**src/rtl/halt_ctrl_pkg.sv**
```systemverilog
// Shared definitions for the MIX run/halt controller: FSM state encoding and halt-source indices.
package halt_ctrl_pkg;

  typedef enum logic [2:0] {
    StIdle  = 3'd0,
    StRun   = 3'd1,
    StStep  = 3'd2,
    StPause = 3'd3,
    StHalt  = 3'd4
  } state_e;

  localparam int unsigned SrcHlt    = 0;
  localparam int unsigned SrcFault  = 1;
  localparam int unsigned SrcOpstop = 2;
  localparam int unsigned SrcIo     = 3;

  // State entered when a go is accepted.
  function automatic state_e start_state(input logic step_mode);
    return step_mode ? StStep : StRun;
  endfunction

endpackage

```
**src/rtl/halt_ctrl_prio_enc.sv**
```systemverilog
// Combinational lowest-set-bit encoder; returns 0 when no bit is set.
module prio_enc #(
  parameter int unsigned N = 4,
  parameter int unsigned W = 2
) (
  input  logic [N-1:0] req,
  output logic [W-1:0] idx
);

  always_comb begin
    idx = '0;
    // Scan downward so the lowest set bit is the last one written.
    for (int i = int'(N) - 1; i >= 0; i--) begin
      if (req[i]) idx = W'(i);
    end
  end

endmodule

```
**src/rtl/halt_ctrl.sv**
```systemverilog
// Run/halt controller for the MIX core: sticky halt causes, operator resume,
// single-step mode, and saturating retired-instruction / halt counters.
module halt_ctrl
  import halt_ctrl_pkg::*;
#(
  parameter int unsigned NSRC  = 4,
  parameter int unsigned CNT_W = 16,
  parameter int unsigned ID_W  = 2
) (
  input  logic             clk,
  input  logic             rst,
  input  logic [NSRC-1:0]  halt_req,
  input  logic             go,
  input  logic             step_mode,
  input  logic             instr_done,
  output logic             run,
  output logic             halted,
  output logic [NSRC-1:0]  cause,
  output logic [ID_W-1:0]  cause_id,
  output logic [CNT_W-1:0] instr_cnt,
  output logic [CNT_W-1:0] halt_cnt
);

  state_e           state, state_nxt;
  logic [NSRC-1:0]  cause_nxt;
  logic [ID_W-1:0]  cause_id_nxt;
  logic             any_req;
  logic             enter_halt;

  assign any_req = |halt_req;

  always_comb begin
    state_nxt  = state;
    cause_nxt  = cause;
    enter_halt = 1'b0;
    unique case (state)
      StIdle: begin
        if (go) state_nxt = start_state(step_mode);
      end
      StRun: begin
        if (any_req) enter_halt = 1'b1;
      end
      StStep: begin
        if (any_req)         enter_halt = 1'b1;
        else if (instr_done) state_nxt  = StPause;
      end
      StPause: begin
        if (any_req) enter_halt = 1'b1;
        else if (go) state_nxt  = start_state(step_mode);
      end
      StHalt: begin
        // A go that coincides with a new request is dropped; the request still joins cause.
        if (go && !any_req) begin
          cause_nxt = '0;
          state_nxt = start_state(step_mode);
        end else begin
          cause_nxt = cause | halt_req;
        end
      end
      default: state_nxt = StIdle;
    endcase
    if (enter_halt) begin
      state_nxt = StHalt;
      cause_nxt = halt_req;
    end
  end

  // Encode the next cause so cause_id is registered alongside cause.
  prio_enc #(
    .N(NSRC),
    .W(ID_W)
  ) u_prio_enc (
    .req(cause_nxt),
    .idx(cause_id_nxt)
  );

  always_ff @(posedge clk or posedge rst) begin
    if (rst) begin
      state    <= StIdle;
      run      <= 1'b0;
      halted   <= 1'b0;
      cause    <= '0;
      cause_id <= '0;
    end else begin
      state    <= state_nxt;
      run      <= (state_nxt == StRun) || (state_nxt == StStep);
      halted   <= (state_nxt == StHalt);
      cause    <= cause_nxt;
      cause_id <= cause_id_nxt;
    end
  end

  always_ff @(posedge clk or posedge rst) begin
    if (rst) begin
      instr_cnt <= '0;
      halt_cnt  <= '0;
    end else begin
      if (instr_done && (instr_cnt != {CNT_W{1'b1}})) instr_cnt <= instr_cnt + 1'b1;
      if (enter_halt && (halt_cnt != {CNT_W{1'b1}}))  halt_cnt  <= halt_cnt + 1'b1;
    end
  end

endmodule

```
**config.mk**
```make
export PLATFORM = asap7
export DESIGN_NAME = halt_ctrl
export DESIGN_NICKNAME = d
export VERILOG_FILES = /design/src/rtl/halt_ctrl_pkg.sv /design/src/rtl/halt_ctrl_prio_enc.sv /design/src/rtl/halt_ctrl.sv
export SDC_FILE = /design/constraint.sdc
export NUM_CORES = 1
export LEC_CHECK = 0
export BUFFER_PORTS_ARGS = -buffer_cell BUFx2_ASAP7_75t_R
export CAP_MARGIN = 20
export CORE_MARGIN = 1
export CORE_UTILIZATION = 56
export CORNER = BC
export CTS_CLUSTER_DIAMETER = 20
export CTS_CLUSTER_SIZE = 16
export DETAILED_ROUTE_END_ITERATION = 8
export PLACE_DENSITY = 0.81
export SETUP_SLACK_MARGIN = 30.0
export SLEW_MARGIN = 20
export SYNTH_ARGS = -nofsm -noshare
export SYNTH_HDL_FRONTEND = slang
export SYNTH_SLANG_ARGS = --single-unit
```
**constraint.sdc**
```tcl
# times in ps, capacitances in fF
create_clock -name clk -period 274 [get_ports clk]
set_clock_uncertainty 5 [all_clocks]
set_input_delay 13.7 -clock clk [delete_from_list [all_inputs] [get_ports clk]]
set_output_delay 13.7 -clock clk [all_outputs]
set_load 2 [all_outputs]
```
After elaboration in Yosys (flattened, before gate mapping)
Index checks and enable logic that the tools add are counted. W data, S select, Z words.

Bitwise operators: 1. Multiplexer cells: 17. Equal/unequal tests: 9. Reductions and logical operators: 8. $add $sub $neg: 2.

Operator list (number): $add A16 B1 Y16 const B (2); $ne A16 B16 Y1 const B (2); $mux W3 (6); $pmux W3 S5 (1); $mux W4 (3); $mux W2 (5); $eq A3 B2 Y1 const B (3); $eq A3 B1 Y1 const B (2); $eq A3 B3 Y1 const B (2); $or A4 B4 Y4 (1); $reduce_or A4 Y1 (1); $logic_and A1 B1 Y1 (3); $logic_not A3 Y1 (1); $reduce_or A3 Y1 (1); $mux W1 (2); $logic_not A1 Y1 (1); $logic_or A1 B1 Y1 (1).

Logic and storage cells: 44. Flip-flop bits (word level): 43. Output and inout port bits: 40. Input port bits: 9.

Logic depth before layout (Yosys ltp)
Gate-level depths: netlist of the first run.

Depth after elaboration: 10. Mapped depth: 9. Gate-level depth less buffers: 6.

Cells and area by module
A second synthesis of the first run with hierarchy kept.

Cell total of the unflattened synthesis: 205. Area, all modules: 30.982 µm².

Modules (own cells, without submodules): halt_ctrl (area each 30.531 µm², times used 1, cells each 200); prio_enc (area each 0.452 µm², times used 1, cells each 5).

Worst setup path after synthesis of the first run
No wires, ideal clock.

Kind: flip-flop to flip-flop. Start point: register halt_cnt[1]. End point: register halt_cnt[8]. Setup slack: 57.6 ps. Data required time: 253.7 ps. Arrival time: 196.1 ps. Setup time: 15.3 ps. Buffers on the path: 1. Period minus slack after synthesis: 216.4 ps. Stages on the path, launching flop included: 7. Cells stage by stage: DFFASRHQNx1 OR4x2 OR5x1 OAI21x1 BUFx6f OR3x1 XNOR2x1.

Word-level cells in the longest chain between the ends: 2. Elaborated cells between the ends (all ways): 3. Those cells by class: add/sub (1); eq/ne (1); reduce/logical (1).

Ends and longest elaborated chain: from (decl) (RTL line halt_ctrl.sv:21) `output logic [CNT_W-1:0] halt_cnt`; from (signal assigned) (RTL line halt_ctrl.sv:99) `if (enter_halt && (halt_cnt != {CNT_W{1'b1}})) halt_cnt <= halt_cnt + 1'b1;`; branches (longest 2 deep; another with $add A16 B1 Y16).

Parallel ways; which one is timed is not known. A chain may end at the register's enable or synchronous reset.

Worst setup path after layout of the first run
Start point: register halt_cnt[1]. End point: register halt_cnt[7].

Same word-level chain as after synthesis.

==> results of run 1 <==
-- registers in the layout, summed over array words and instances, names as in the netlist --
name / cells
state: 2
halt_cnt: 16
instr_cnt: 16
cause_id: 2
cause: 4
run: 1
halted: 1
-- cells in the mapped netlist --
cell type / number
XNOR2x1: 6
DFFASRHQNx1: 42
AO21x2: 1
OR3x2: 1
TIEHIx1: 1
NOR3x1: 2
INVx3: 1
XNOR2x2: 15
NAND2x2: 1
AND2x2: 7
AOI221x1: 1
AO21x1: 2
OR2x2: 5
BUFx2: 1
OR5x1: 5
OA222x2: 1
NAND3x1: 2
OA211x2: 2
OR4x1: 8
NAND2x1: 7
BUFx6f: 4
OA21x2: 9
OR4x2: 4
AOI22x1: 2
AND3x2: 1
AND3x1: 4
OAI21x1: 10
OR3x1: 16
INVx1: 47
NOR2x1: 9
-- how the worst min path moves through the flow --
stage	cells after the start	to	start
6_report	4	state[0]	step_mode
5_1_grt	4	state[0]	step_mode
4_1_cts	4	state[0]	step_mode
3_5_place_dp	3	cause[3]	halt_req[3]
3_3_place_gp	3	cause[3]	halt_req[3]
2_1_floorplan	2	cause[3]	halt_req[3]
-- cells by family (layout without fill, tap and decap cells) --
logic type | Yosys count | in the layout | synth area share (%)
buf+inv | 53 | 115 | 8.56
other cells | 1 | 42 | 0.134
flops | 42 | 42 | 48.9
compound gates | 28 | 28 | 10.0
simple gates | 72 | 72 | 21.7
xor+xnor | 21 | 21 | 10.6
-- worst max-delay path, cell delays in order, from the launching register on --
cell	delay [ps]
DFFASRHQNx1	57
OR4x2	45
OR5x1	38
OAI21x1	10
BUFx3	23
OR5x1	23
XNOR2x2	21
-- power by group --
group / switching (µW) / internal, µW / total (µW)
clock network: 75.8 / 76.3 / 152
registers: 77.0 / 313 / 390
logic: 257 / 240 / 496
total: 409 / 629 / 1040
-- per-layer routing --
metal	wire [µm]	GRT usage (%)	share of wire, %
M2	203	18.1	38
M3	255	14.5	47
M4	57	3.10	11
M5	24	2.91	4.4
M6	0	0	0
M7	0	0	0
-- per-stage QoR --
stage               hold slack, ps  power [µW]  util [%]
floorplan                     9.13         805         -
global placement              25.4         886      70.6
detailed placement            25.5         892      70.6
CTS                          0.184        1040      73.4
global route                  1.36        1080      73.4
finish                        1.26        1040      73.4
-- area by class of cell --
cell class | instances | area, µm² | share of cell area, %
clock buffers | 7 | 0.831 | 2.05
clock inverters | 1 | 0.0729 | 0.180
inverters | 48 | 2.13 | 5.26
multi-input cells | 121 | 13.8 | 34.0
flip-flops and latches | 42 | 15.9 | 39.3
well taps | 54 | 1.57 | 3.89
tie cells | 42 | 1.84 | 4.54
repair buffers | 59 | 4.33 | 10.7
-- layout by cell type (no fill, tap or decap), drive strengths merged --
cell       netlist  final
OR4             12     12
AO21             3      3
TIEHI            1     42
XNOR2           21     21
INV             48     49
NOR2             9      9
OA21             9      9
OAI21           10     10
OR5              5      5
OA222            1      1
OR3             17     17
DFFASRHQN       42     42
OR2              5      5
NOR3             2      2
OA211            2      2
AND3             5      5
AOI221           1      1
NAND2            8      8
BUF              5     66
AOI22            2      2
AND2             7      7
NAND3            2      2
==> metrics.txt, run 1 <==
# TYPE chip_impl_metric gauge
chip_impl_metric{name="timing.reg2reg.worst_path_depth",unit=""} 6
chip_impl_metric{name="drc",unit=""} 0
chip_impl_info{name="run_status",value="completed"} 1
chip_impl_metric{name="floorplan.initialDensity",unit="%"} 59.0
chip_impl_metric{name="synth_sequential_area_ratio",unit="%"} 48.9
chip_impl_info{name="worstSetupPathType",value="reg -> reg"} 1
chip_impl_metric{name="grt_usage",unit="%"} 7.82
chip_impl_metric{name="synth_area",unit="µm²"} 32.5
chip_impl_metric{name="design.core.area",unit="µm²"} 55.1
chip_impl_metric{name="wl_per_cell",unit="µm"} 1.45
chip_impl_metric{name="pwr_density_cell",unit="nW/µm²"} 25600
chip_impl_info{name="endpoint",value="halt_cnt[7]"} 1
chip_impl_info{name="endpoint_kind",value="flip-flop"} 1
chip_impl_metric{name="maximum_buffer_depth_of_the_clock_tree",unit=""} 2
chip_impl_metric{name="total_of_warnings_raised_by_yosys",unit=""} 1
chip_impl_metric{name="drtAntennaViolNets",unit=""} 0
chip_impl_metric{name="worst-r2r-setup-slack",unit="ps"} 38
chip_impl_metric{name="leakagePower",unit="µW"} 0.0203
chip_impl_info{name="cts.root.buffer_cell",value="BUFx2"} 1
chip_impl_metric{name="netlist-cell-type-count",unit=""} 30
chip_impl_metric{name="final_cells",unit=""} 374
chip_impl_metric{name="final_nets",unit=""} 328
chip_impl_info{name="kind_of_start_point_of_the_critical_path",value="flip-flop"} 1
chip_impl_metric{name="routed-via-count",unit=""} 2243
chip_impl_metric{name="max_cap_viol_count",unit=""} 0
chip_impl_metric{name="dpl.hpwl",unit="µm"} 419
chip_impl_metric{name="cts_clk_pin_slew_worst_paths",unit="ps"} 29
chip_impl_metric{name="clk_latency",unit="ps"} 40
chip_impl_metric{name="drt_first_pass_iters",unit=""} 4
chip_impl_metric{name="antenna-diode-count",unit=""} 0
chip_impl_metric{name="finish.instance_area",unit="µm²"} 40.5
chip_impl_metric{name="cts-resized-gates",unit=""} 0
chip_impl_metric{name="dp_slack",unit="ps"} 43.9
chip_impl_metric{name="dieArea",unit="µm²"} 92.6
chip_impl_info{name="reg2reg_to",value="halt_cnt[7]"} 1
chip_impl_metric{name="final-max-slew-violation-count",unit=""} 0
chip_impl_metric{name="die_y",unit="µm"} 9.62
chip_impl_metric{name="post_synth.cell_area_avg",unit="µm²"} 0.150
chip_impl_metric{name="num_io_pins",unit=""} 49
chip_impl_metric{name="number_of_rows_created_at_floorplan",unit=""} 27
chip_impl_metric{name="via_count_of_the_first_global_routing_pass",unit=""} 2052
chip_impl_metric{name="ir_drop",unit="mV"} 4.72
chip_impl_metric{name="dr_iter_0_viols",unit=""} 53
chip_impl_metric{name="ratio_of_cells_with_drive_above_1_in_the_final_layout",unit="%"} 35.9
chip_impl_metric{name="grt_first_pass_wirelength",unit="µm"} 922
chip_impl_info{name="unrepaired_setup_endpoints_after_global_routing",value="false"} 1
chip_impl_info{name="min_path_type",value="in -> reg"} 1
chip_impl_metric{name="route.detailed.vias_per_inst",unit=""} 6.00
chip_impl_metric{name="cp_data_arrival_time",unit="ps"} 259
chip_impl_metric{name="final.setup.tns",unit="ps"} 0
chip_impl_metric{name="cts_post_setup_buffers_inserted",unit=""} 0
chip_impl_metric{name="grt_max_degree",unit=""} 25
chip_impl_metric{name="report.final.hold_viol_count",unit=""} 0
chip_impl_metric{name="rd_place_congestion",unit=""} 0.540
chip_impl_metric{name="drt_wl_total",unit="µm"} 541
chip_impl_metric{name="final-setup-viol-count",unit=""} 0
chip_impl_metric{name="netlist.area_leader.share",unit="%"} 48.9
chip_impl_metric{name="finalCriticalPeriod",unit="ps"} 236
chip_impl_metric{name="fmax",unit="MHz"} 4240
chip_impl_metric{name="placed_cells",unit=""} 357
chip_impl_metric{name="period_share",unit="%"} 86.1
chip_impl_metric{name="synth_seq_cells",unit=""} 42
chip_impl_metric{name="post_cts_hold_buffers",unit=""} 9
chip_impl_metric{name="cp_data_required_time",unit="ps"} 297
chip_impl_metric{name="max_slew_margin",unit="%"} 63.5
chip_impl_info{name="yosys.area.top_type",value="DFFASRHQNx1"} 1
chip_impl_metric{name="fillerInstances",unit=""} 297
chip_impl_metric{name="portBuffers",unit=""} 48
chip_impl_metric{name="ctsHtreeMaxLevel",unit=""} 2
chip_impl_info{name="synth.area.top_cells",value="DFFASRHQNx1, XNOR2x2, INVx1"} 1
chip_impl_metric{name="worst_slack",unit="ps"} 38.2
chip_impl_metric{name="area_growth_syn_to_layout",unit="%"} 24.4
chip_impl_metric{name="cts_num_sinks",unit=""} 42
chip_impl_info{name="tritoncts_clock_tree",value="done"} 1
chip_impl_metric{name="timing_worst_slew_pin_value",unit="ps"} 117
chip_impl_metric{name="synthCells",unit=""} 217
chip_impl_metric{name="critPathMaxFanout",unit=""} 13
chip_impl_metric{name="overflow",unit=""} 0
chip_impl_metric{name="die_width",unit="µm"} 9.62
chip_impl_metric{name="cts_made_buffers",unit=""} 5
chip_impl_info{name="r2r-start",value="halt_cnt[1]"} 1
chip_impl_metric{name="place_area",unit="µm²"} 38.9
chip_impl_info{name="crit_path_start",value="halt_cnt[1]"} 1
Note: power is estimated with default switching activity, not from simulation.
==> run 2: changes to the inputs <==
--- a/config.mk
+++ b/config.mk
@@ -7,6 +7,7 @@
 export LEC_CHECK = 0
 export BUFFER_PORTS_ARGS = -buffer_cell BUFx2_ASAP7_75t_R
 export CAP_MARGIN = 20
+export CORE_ASPECT_RATIO = 1.4
 export CORE_MARGIN = 1
 export CORE_UTILIZATION = 56
 export CORNER = BC
==> run 2 against run 1 <==
Against the previous run:
- maximum frequency rose by 1.4%
- cell area rose by 1.3%
- flip-flop and latch count did not move
- global-route usage fell by 0.34 points
- sequential share of layout area fell by 0.50 points
- final cell count rose by 3.7%
- utilization fell by 1.2 points
- combinational power rose by 3%
- clock power fell by 7%
- clock-buffer cell count rose by 1
- critical endpoint is now halt_cnt[11]
- largest cell class unchanged
- largest power group unchanged
==> metrics.txt, run 2 (same netlist as run 1, synthesis figures left out) <==
# TYPE chip_impl_metric gauge
chip_impl_info{name="worstSetupPathType",value="reg -> reg"} 1
chip_impl_metric{name="final.setup.tns",unit="ps"} 0
chip_impl_metric{name="floorplan.initialDensity",unit="%"} 57.3
chip_impl_metric{name="drt_first_pass_iters",unit=""} 4
chip_impl_metric{name="portBuffers",unit=""} 48
chip_impl_metric{name="core_util_final",unit="%"} 72.2
chip_impl_metric{name="ir_drop",unit="mV"} 4.68
chip_impl_metric{name="route.detailed.vias_per_inst",unit=""} 5.61
chip_impl_metric{name="max_slew_margin",unit="%"} 70.5
chip_impl_metric{name="register_area",unit="µm²"} 15.9
chip_impl_metric{name="rd_place_congestion",unit=""} 0.577
chip_impl_metric{name="ctsHtreeMaxLevel",unit=""} 2
chip_impl_metric{name="drtAntennaViolNets",unit=""} 0
chip_impl_metric{name="drt_wl_total",unit="µm"} 527
chip_impl_metric{name="grt_first_pass_wirelength",unit="µm"} 915
chip_impl_metric{name="final-setup-viol-count",unit=""} 0
chip_impl_metric{name="antenna-diode-count",unit=""} 0
chip_impl_metric{name="timing_worst_slew_pin_value",unit="ps"} 94.3
chip_impl_metric{name="critPathMaxFanout",unit=""} 10
chip_impl_metric{name="grt_usage",unit="%"} 7.49
chip_impl_metric{name="number_of_rows_created_at_floorplan",unit=""} 33
chip_impl_metric{name="final-max-slew-violation-count",unit=""} 0
chip_impl_metric{name="die_y",unit="µm"} 11.0
chip_impl_metric{name="total_power",unit="µW"} 1040
chip_impl_metric{name="final_nets",unit=""} 330
chip_impl_metric{name="cp_data_arrival_time",unit="ps"} 256
chip_impl_metric{name="fillerInstances",unit=""} 299
chip_impl_metric{name="grt_max_degree",unit=""} 43
chip_impl_metric{name="cts_made_buffers",unit=""} 5
chip_impl_metric{name="leakagePower",unit="µW"} 0.0205
chip_impl_metric{name="dieArea",unit="µm²"} 93.0
chip_impl_metric{name="area_growth_syn_to_layout",unit="%"} 26.0
chip_impl_metric{name="period_share",unit="%"} 84.9
chip_impl_metric{name="die_width",unit="µm"} 8.44
chip_impl_metric{name="cp_data_required_time",unit="ps"} 297
chip_impl_info{name="unrepaired_setup_endpoints_after_global_routing",value="false"} 1
chip_impl_info{name="most_used_cells_in_the_layout_excluding_fill_and_tap_cells",value="BUFx2, INVx1, DFFASRHQNx1, TIEHIx1, OR3x1"} 1
chip_impl_metric{name="wl_per_cell",unit="µm"} 1.36
chip_impl_metric{name="report.final.hold_viol_count",unit=""} 0
chip_impl_metric{name="cts-resized-gates",unit=""} 0
chip_impl_metric{name="dr_iter_0_viols",unit=""} 34
chip_impl_info{name="tritoncts_clock_tree",value="done"} 1
chip_impl_info{name="endpoint_kind",value="flip-flop"} 1
chip_impl_metric{name="clk_latency",unit="ps"} 39
chip_impl_metric{name="max_cap_viol_count",unit=""} 0
chip_impl_metric{name="design.core.area",unit="µm²"} 56.8
chip_impl_metric{name="maximum_buffer_depth_of_the_clock_tree",unit=""} 2
chip_impl_info{name="cts.root.buffer_cell",value="BUFx2"} 1
chip_impl_metric{name="finalCriticalPeriod",unit="ps"} 233
chip_impl_metric{name="pwr_density_cell",unit="nW/µm²"} 25400
chip_impl_info{name="layout.cells.most_common",value="BUFx2"} 1
chip_impl_metric{name="routed-via-count",unit=""} 2177
chip_impl_metric{name="num_io_pins",unit=""} 49
chip_impl_info{name="top_regs",value="halt_cnt x16, instr_cnt x16, cause x4"} 1
chip_impl_metric{name="drc",unit=""} 0
chip_impl_metric{name="via_count_of_the_first_global_routing_pass",unit=""} 2151
chip_impl_metric{name="cts_clk_pin_slew_worst_paths",unit="ps"} 26
chip_impl_info{name="run_status",value="completed"} 1
chip_impl_metric{name="ratio_of_cells_with_drive_above_1_in_the_final_layout",unit="%"} 36.3
chip_impl_metric{name="overflow",unit=""} 0
chip_impl_metric{name="multi_input_comb_area",unit="µm²"} 13.8
chip_impl_metric{name="cts_num_sinks",unit=""} 42
chip_impl_info{name="min_path_type",value="in -> reg"} 1
chip_impl_metric{name="fmax",unit="MHz"} 4300
chip_impl_metric{name="dpl.hpwl",unit="µm"} 404
chip_impl_info{name="kind_of_start_point_of_the_critical_path",value="flip-flop"} 1
==> run 2: cell count changes in the layout (fill, tap and decap cells not counted), sizes merged <==
cell	change
BUF	+3
INV	-1
==> run 2: path summary, 6_finish.rpt <==
kind | slack, ps | start | cells past startpoint | to
min in group asynchronous | 6 | rst | 4 | instr_cnt[11]
min reg2reg | 35 | instr_cnt[15] | 1 | instr_cnt[15]
max reg2reg | 41 | halt_cnt[1] | 6 | halt_cnt[11]
min | 2 | step_mode | 4 | state[0]
max | 41 | halt_cnt[1] | 6 | halt_cnt[11]
max in group asynchronous | 232 | rst | 4 | state[0]
==> run 2: cell type report <==
cell class                 instances  area share, %
sequential                        42           38.8
multi-input combinational        121           33.6
timing repair buffer              61           11.1
inverter                          48           5.19
tap                               66           4.69
tie                               42           4.48
clock buffer                       8           2.06
==> run 2: where the power goes <==
| group | internal [µW] | switching (µW) | total [µW] |
|---|---|---|---|
| clock network | 70.3 | 70.5 | 141 |
| logic | 250 | 261 | 511 |
| registers | 313 | 75.3 | 388 |
| total | 633 | 407 | 1040 |
==> run 2: through the flow <==
| stage | std cells | hold WS (ps) | setup slack [ps] | instance area [µm²] |
|---|---|---|---|---|
| 3_3_place_gp | 368 | 25.3 | 34.4 | 39.2 |
| 4_1_cts | 388 | 1.00 | 43.4 | 41.0 |
| 2_1_floorplan | 258 | 9.13 | 57.6 | 34.3 |
| 3_5_place_dp | 368 | 25.2 | 29.8 | 39.2 |
| 5_1_grt | 388 | 1.68 | 35.7 | 41.0 |
| 6_report | 388 | 2.19 | 41.4 | 41.0 |
==> run 2: what timing repair did <==
action                                 in CTS  in global routing
setup endpoints to repair                   1                  0
endpoints found under the hold margin      50                  0
setup buffers                               3                  0
hold buffers                                9                  0
==> run 2: metal layers <==
layer | track usage [%] | vias to the layer above | wire [µm]
M5 | 2.97 | 0 | 24
M1 | - | 854 | -
M3 | 16.1 | 107 | 279
M4 | 2.61 | 30 | 50
M7 | 0 | - | 0
M6 | 0 | 0 | 0
M2 | 15.0 | 1186 | 172
==> run 2: critical path, stage by stage, from the launching register on <==
cell	delay (ps)
DFFASRHQNx1	57
OR4x2	45
OR5x1	39
OAI21x1	17
BUFx6f	19
OR3x1	16
XNOR2x2	22
==> run 3: changes to the inputs <==
--- a/config.mk
+++ b/config.mk
@@ -9,12 +9,12 @@
 export CAP_MARGIN = 20
 export CORE_ASPECT_RATIO = 1.4
 export CORE_MARGIN = 1
-export CORE_UTILIZATION = 56
+export CORE_UTILIZATION = 50
 export CORNER = BC
 export CTS_CLUSTER_DIAMETER = 20
 export CTS_CLUSTER_SIZE = 16
 export DETAILED_ROUTE_END_ITERATION = 8
-export PLACE_DENSITY = 0.81
+export PLACE_DENSITY = 0.76
 export SETUP_SLACK_MARGIN = 30.0
 export SLEW_MARGIN = 20
 export SYNTH_ARGS = -nofsm -noshare
==> constraint.sdc (replaced) <==
# times in ps, capacitances in fF
create_clock -name clk -period 193 [get_ports clk]
set_clock_uncertainty 5 [all_clocks]
set_input_delay 9.65 -clock clk [delete_from_list [all_inputs] [get_ports clk]]
set_output_delay 9.65 -clock clk [all_outputs]
set_load 2 [all_outputs]
==> run 3 against run 2 <==
Against the previous run:
- the flow now finishes with violations (negative setup slack)
- combinational power rose by 90%
- clock-buffer cell count decreased by 1
- die area up 9.4%
- critical path type unchanged
- worst setup slack lost 53 ps
- first-iteration DRC count is 21% lower
- final cell count is 11% higher
- cell area grew 10%
==> metrics.txt, run 3 (same netlist as run 1, synthesis figures left out) <==
# TYPE chip_impl_metric gauge
chip_impl_metric{name="timing.reg2reg.worst_path_depth",unit=""} 6
chip_impl_metric{name="worst-r2r-setup-slack",unit="ps"} -12
chip_impl_metric{name="final_nets",unit=""} 370
chip_impl_metric{name="drc",unit=""} 0
chip_impl_info{name="r2r-start",value="halt_cnt[3]"} 1
chip_impl_info{name="cts.root.buffer_cell",value="BUFx2"} 1
chip_impl_metric{name="drtAntennaViolNets",unit=""} 0
chip_impl_metric{name="dieArea",unit="µm²"} 102
chip_impl_metric{name="drt-m2-wl",unit="µm"} 203
chip_impl_metric{name="grt_max_degree",unit=""} 27
chip_impl_metric{name="cp_data_required_time",unit="ps"} 214
chip_impl_metric{name="dr_iter_0_viols",unit=""} 27
chip_impl_metric{name="grt_first_pass_wirelength",unit="mm"} 1.02
chip_impl_metric{name="ir_drop",unit="mV"} 7.54
chip_impl_metric{name="drt_first_pass_iters",unit=""} 2
chip_impl_info{name="crit_path_start",value="halt_cnt[3]"} 1
chip_impl_info{name="reg2reg_to",value="halt_cnt[11]"} 1
chip_impl_metric{name="floorplan.initialDensity",unit="%"} 51.0
chip_impl_metric{name="cts_made_buffers",unit=""} 5
chip_impl_metric{name="wl_per_cell",unit="µm"} 1.40
chip_impl_info{name="run_status",value="finished with violations"} 1
chip_impl_metric{name="ctsHtreeMaxLevel",unit=""} 2
chip_impl_metric{name="antenna-diode-count",unit=""} 0
chip_impl_metric{name="clk_latency",unit="ps"} 40
chip_impl_metric{name="final-max-slew-violation-count",unit=""} 0
chip_impl_metric{name="max_cap_viol_count",unit=""} 0
chip_impl_metric{name="cts_num_sinks",unit=""} 42
chip_impl_metric{name="pwr_density_cell",unit="nW/µm²"} 37300
chip_impl_metric{name="m3RoutedLength",unit="µm"} 328
chip_impl_metric{name="cts_clk_pin_slew_worst_paths",unit="ps"} 29
chip_impl_metric{name="die_y",unit="µm"} 11.5
chip_impl_metric{name="routed-via-count",unit=""} 2398
chip_impl_metric{name="report.final.hold_viol_count",unit=""} 0
chip_impl_info{name="unrepaired_setup_endpoints_after_global_routing",value="true"} 1
chip_impl_info{name="layout.cells.most_common",value="BUFx2"} 1
chip_impl_metric{name="fmax",unit="MHz"} 4880
chip_impl_metric{name="dp_slack",unit="ps"} -5.60
chip_impl_metric{name="max_slew_margin",unit="%"} 64.8
chip_impl_metric{name="area_growth_syn_to_layout",unit="%"} 38.7
chip_impl_metric{name="hold_slack",unit="ps"} 1.43
chip_impl_metric{name="critPathMaxFanout",unit=""} 5
chip_impl_metric{name="maximum_buffer_depth_of_the_clock_tree",unit=""} 2
chip_impl_metric{name="final.setup.tns",unit="ps"} -88.8
chip_impl_metric{name="portBuffers",unit=""} 48
chip_impl_info{name="worstSetupPathType",value="reg -> reg"} 1
chip_impl_metric{name="m4_layer_wire_length_in_the_routed_design",unit="µm"} 49
chip_impl_metric{name="timing_worst_slew_pin_value",unit="ps"} 113
chip_impl_metric{name="worst_slack",unit="ps"} -11.9
chip_impl_metric{name="rd_place_congestion",unit=""} 0.536
chip_impl_info{name="endpoint",value="halt_cnt[11]"} 1
chip_impl_metric{name="cp_data_arrival_time",unit="ps"} 226
chip_impl_info{name="min_path_type",value="in -> reg"} 1
chip_impl_metric{name="drt_wl_total",unit="µm"} 604
chip_impl_metric{name="number_of_rows_created_at_floorplan",unit=""} 35
chip_impl_metric{name="period_share",unit="%"} 106
chip_impl_metric{name="overflow",unit=""} 0
chip_impl_metric{name="ratio_of_cells_with_drive_above_1_in_the_final_layout",unit="%"} 44.9
chip_impl_info{name="kind_of_start_point_of_the_critical_path",value="flip-flop"} 1
chip_impl_metric{name="design.core.area",unit="µm²"} 63.8
chip_impl_info{name="top_regs",value="halt_cnt x16, instr_cnt x16, cause x4"} 1
chip_impl_metric{name="dpl.hpwl",unit="µm"} 466
chip_impl_metric{name="finalCriticalPeriod",unit="ps"} 205
chip_impl_metric{name="route.detailed.vias_per_inst",unit=""} 5.56
chip_impl_metric{name="via_count_of_the_first_global_routing_pass",unit=""} 2452
chip_impl_metric{name="num_io_pins",unit=""} 49
chip_impl_info{name="most_used_cells_in_the_layout_excluding_fill_and_tap_cells",value="BUFx2, INVx1, DFFASRHQNx1, TIEHIx1, BUFx3"} 1
chip_impl_metric{name="final-setup-viol-count",unit=""} 18
chip_impl_metric{name="die_width",unit="µm"} 8.82
chip_impl_info{name="endpoint_kind",value="flip-flop"} 1
chip_impl_metric{name="grt_usage",unit="%"} 7.61
chip_impl_metric{name="leakagePower",unit="µW"} 0.0249
chip_impl_info{name="tritoncts_clock_tree",value="done"} 1
chip_impl_info{name="failed_checks",value="negative setup slack"} 1
==> run 3: cell count changes in the layout (fill, tap and decap cells not counted), moves of 2 or more <==
cell / change
BUFx6f: +2
BUFx2: +3
INVx2: +2
AND3x4: +2
BUFx3: +34
INVx1: -2
==> run 3: final cells by class <==
type | count | area (µm²)
tie | 42 | 1.84
timing repair buffer | 101 | 8.12
tap | 70 | 2.04
fill | 349 | 18.7
multi-input combinational | 121 | 14.2
sequential | 42 | 15.9
clock buffer | 7 | 0.831
inverter | 48 | 2.16
==> run 3: where the power goes <==
part / internal (µW) / switching, µW / total, µW
sequential: 444 / 59.1 / 503
combinational: 503 / 466 / 969
clock: 105 / 104 / 210
total: 1050 / 630 / 1680
==> run 3: timing repair <==
action | 4_1_cts | 5_1_grt
hold buffers | 13 | 0
gates resized for setup | 8 | 2
setup buffers | 3 | 4
endpoints found under the hold margin | 28 | 0
endpoints found under the setup margin | 37 | 38
pin swaps | 18 | 12
==> run 3: how the worst min path moves through the flow <==
stage	from	endpoint	cells after the start
after floorplan	halt_req[3]	cause[3]	2
after global placement	halt_req[3]	cause[3]	3
after detailed placement	halt_req[0]	cause[0]	3
after CTS	halt_req[2]	cause[2]	4
after global routing	halt_req[2]	cause[2]	4
final	halt_req[2]	cause[2]	4
==> run 3: routing by layer <==
metal / global-route usage [%] / vias up / part of all wire, %
M6: 0 / 0 / 0
M3: 17.4 / 117 / 54
M1: - / 933 / -
M4: 2.53 / 29 / 8.1
M2: 14.5 / 1319 / 34
M5: 2.34 / 0 / 3.8
M7: 0 / - / 0
==> run 3: stage by stage <==
step / utilization, % / total power [µW] / instance area, µm² / std cells
3_3_place_gp: 66.1 / 1400 / 42.2 / 404
2_1_floorplan: - / 1140 / 34.3 / 258
5_1_grt: 70.7 / 1740 / 45.1 / 431
3_5_place_dp: 66.1 / 1410 / 42.2 / 404
6_report: 70.7 / 1680 / 45.1 / 431
4_1_cts: 70.0 / 1660 / 44.6 / 427
==> run 3: worst max-delay path, cell delays in order, from the launching register on <==
cell         delay [ps]
DFFASRHQNx1          48
OR4x2                33
OR5x1                36
OAI21x1              14
BUFx3                18
OR3x1                15
XNOR2x2              21
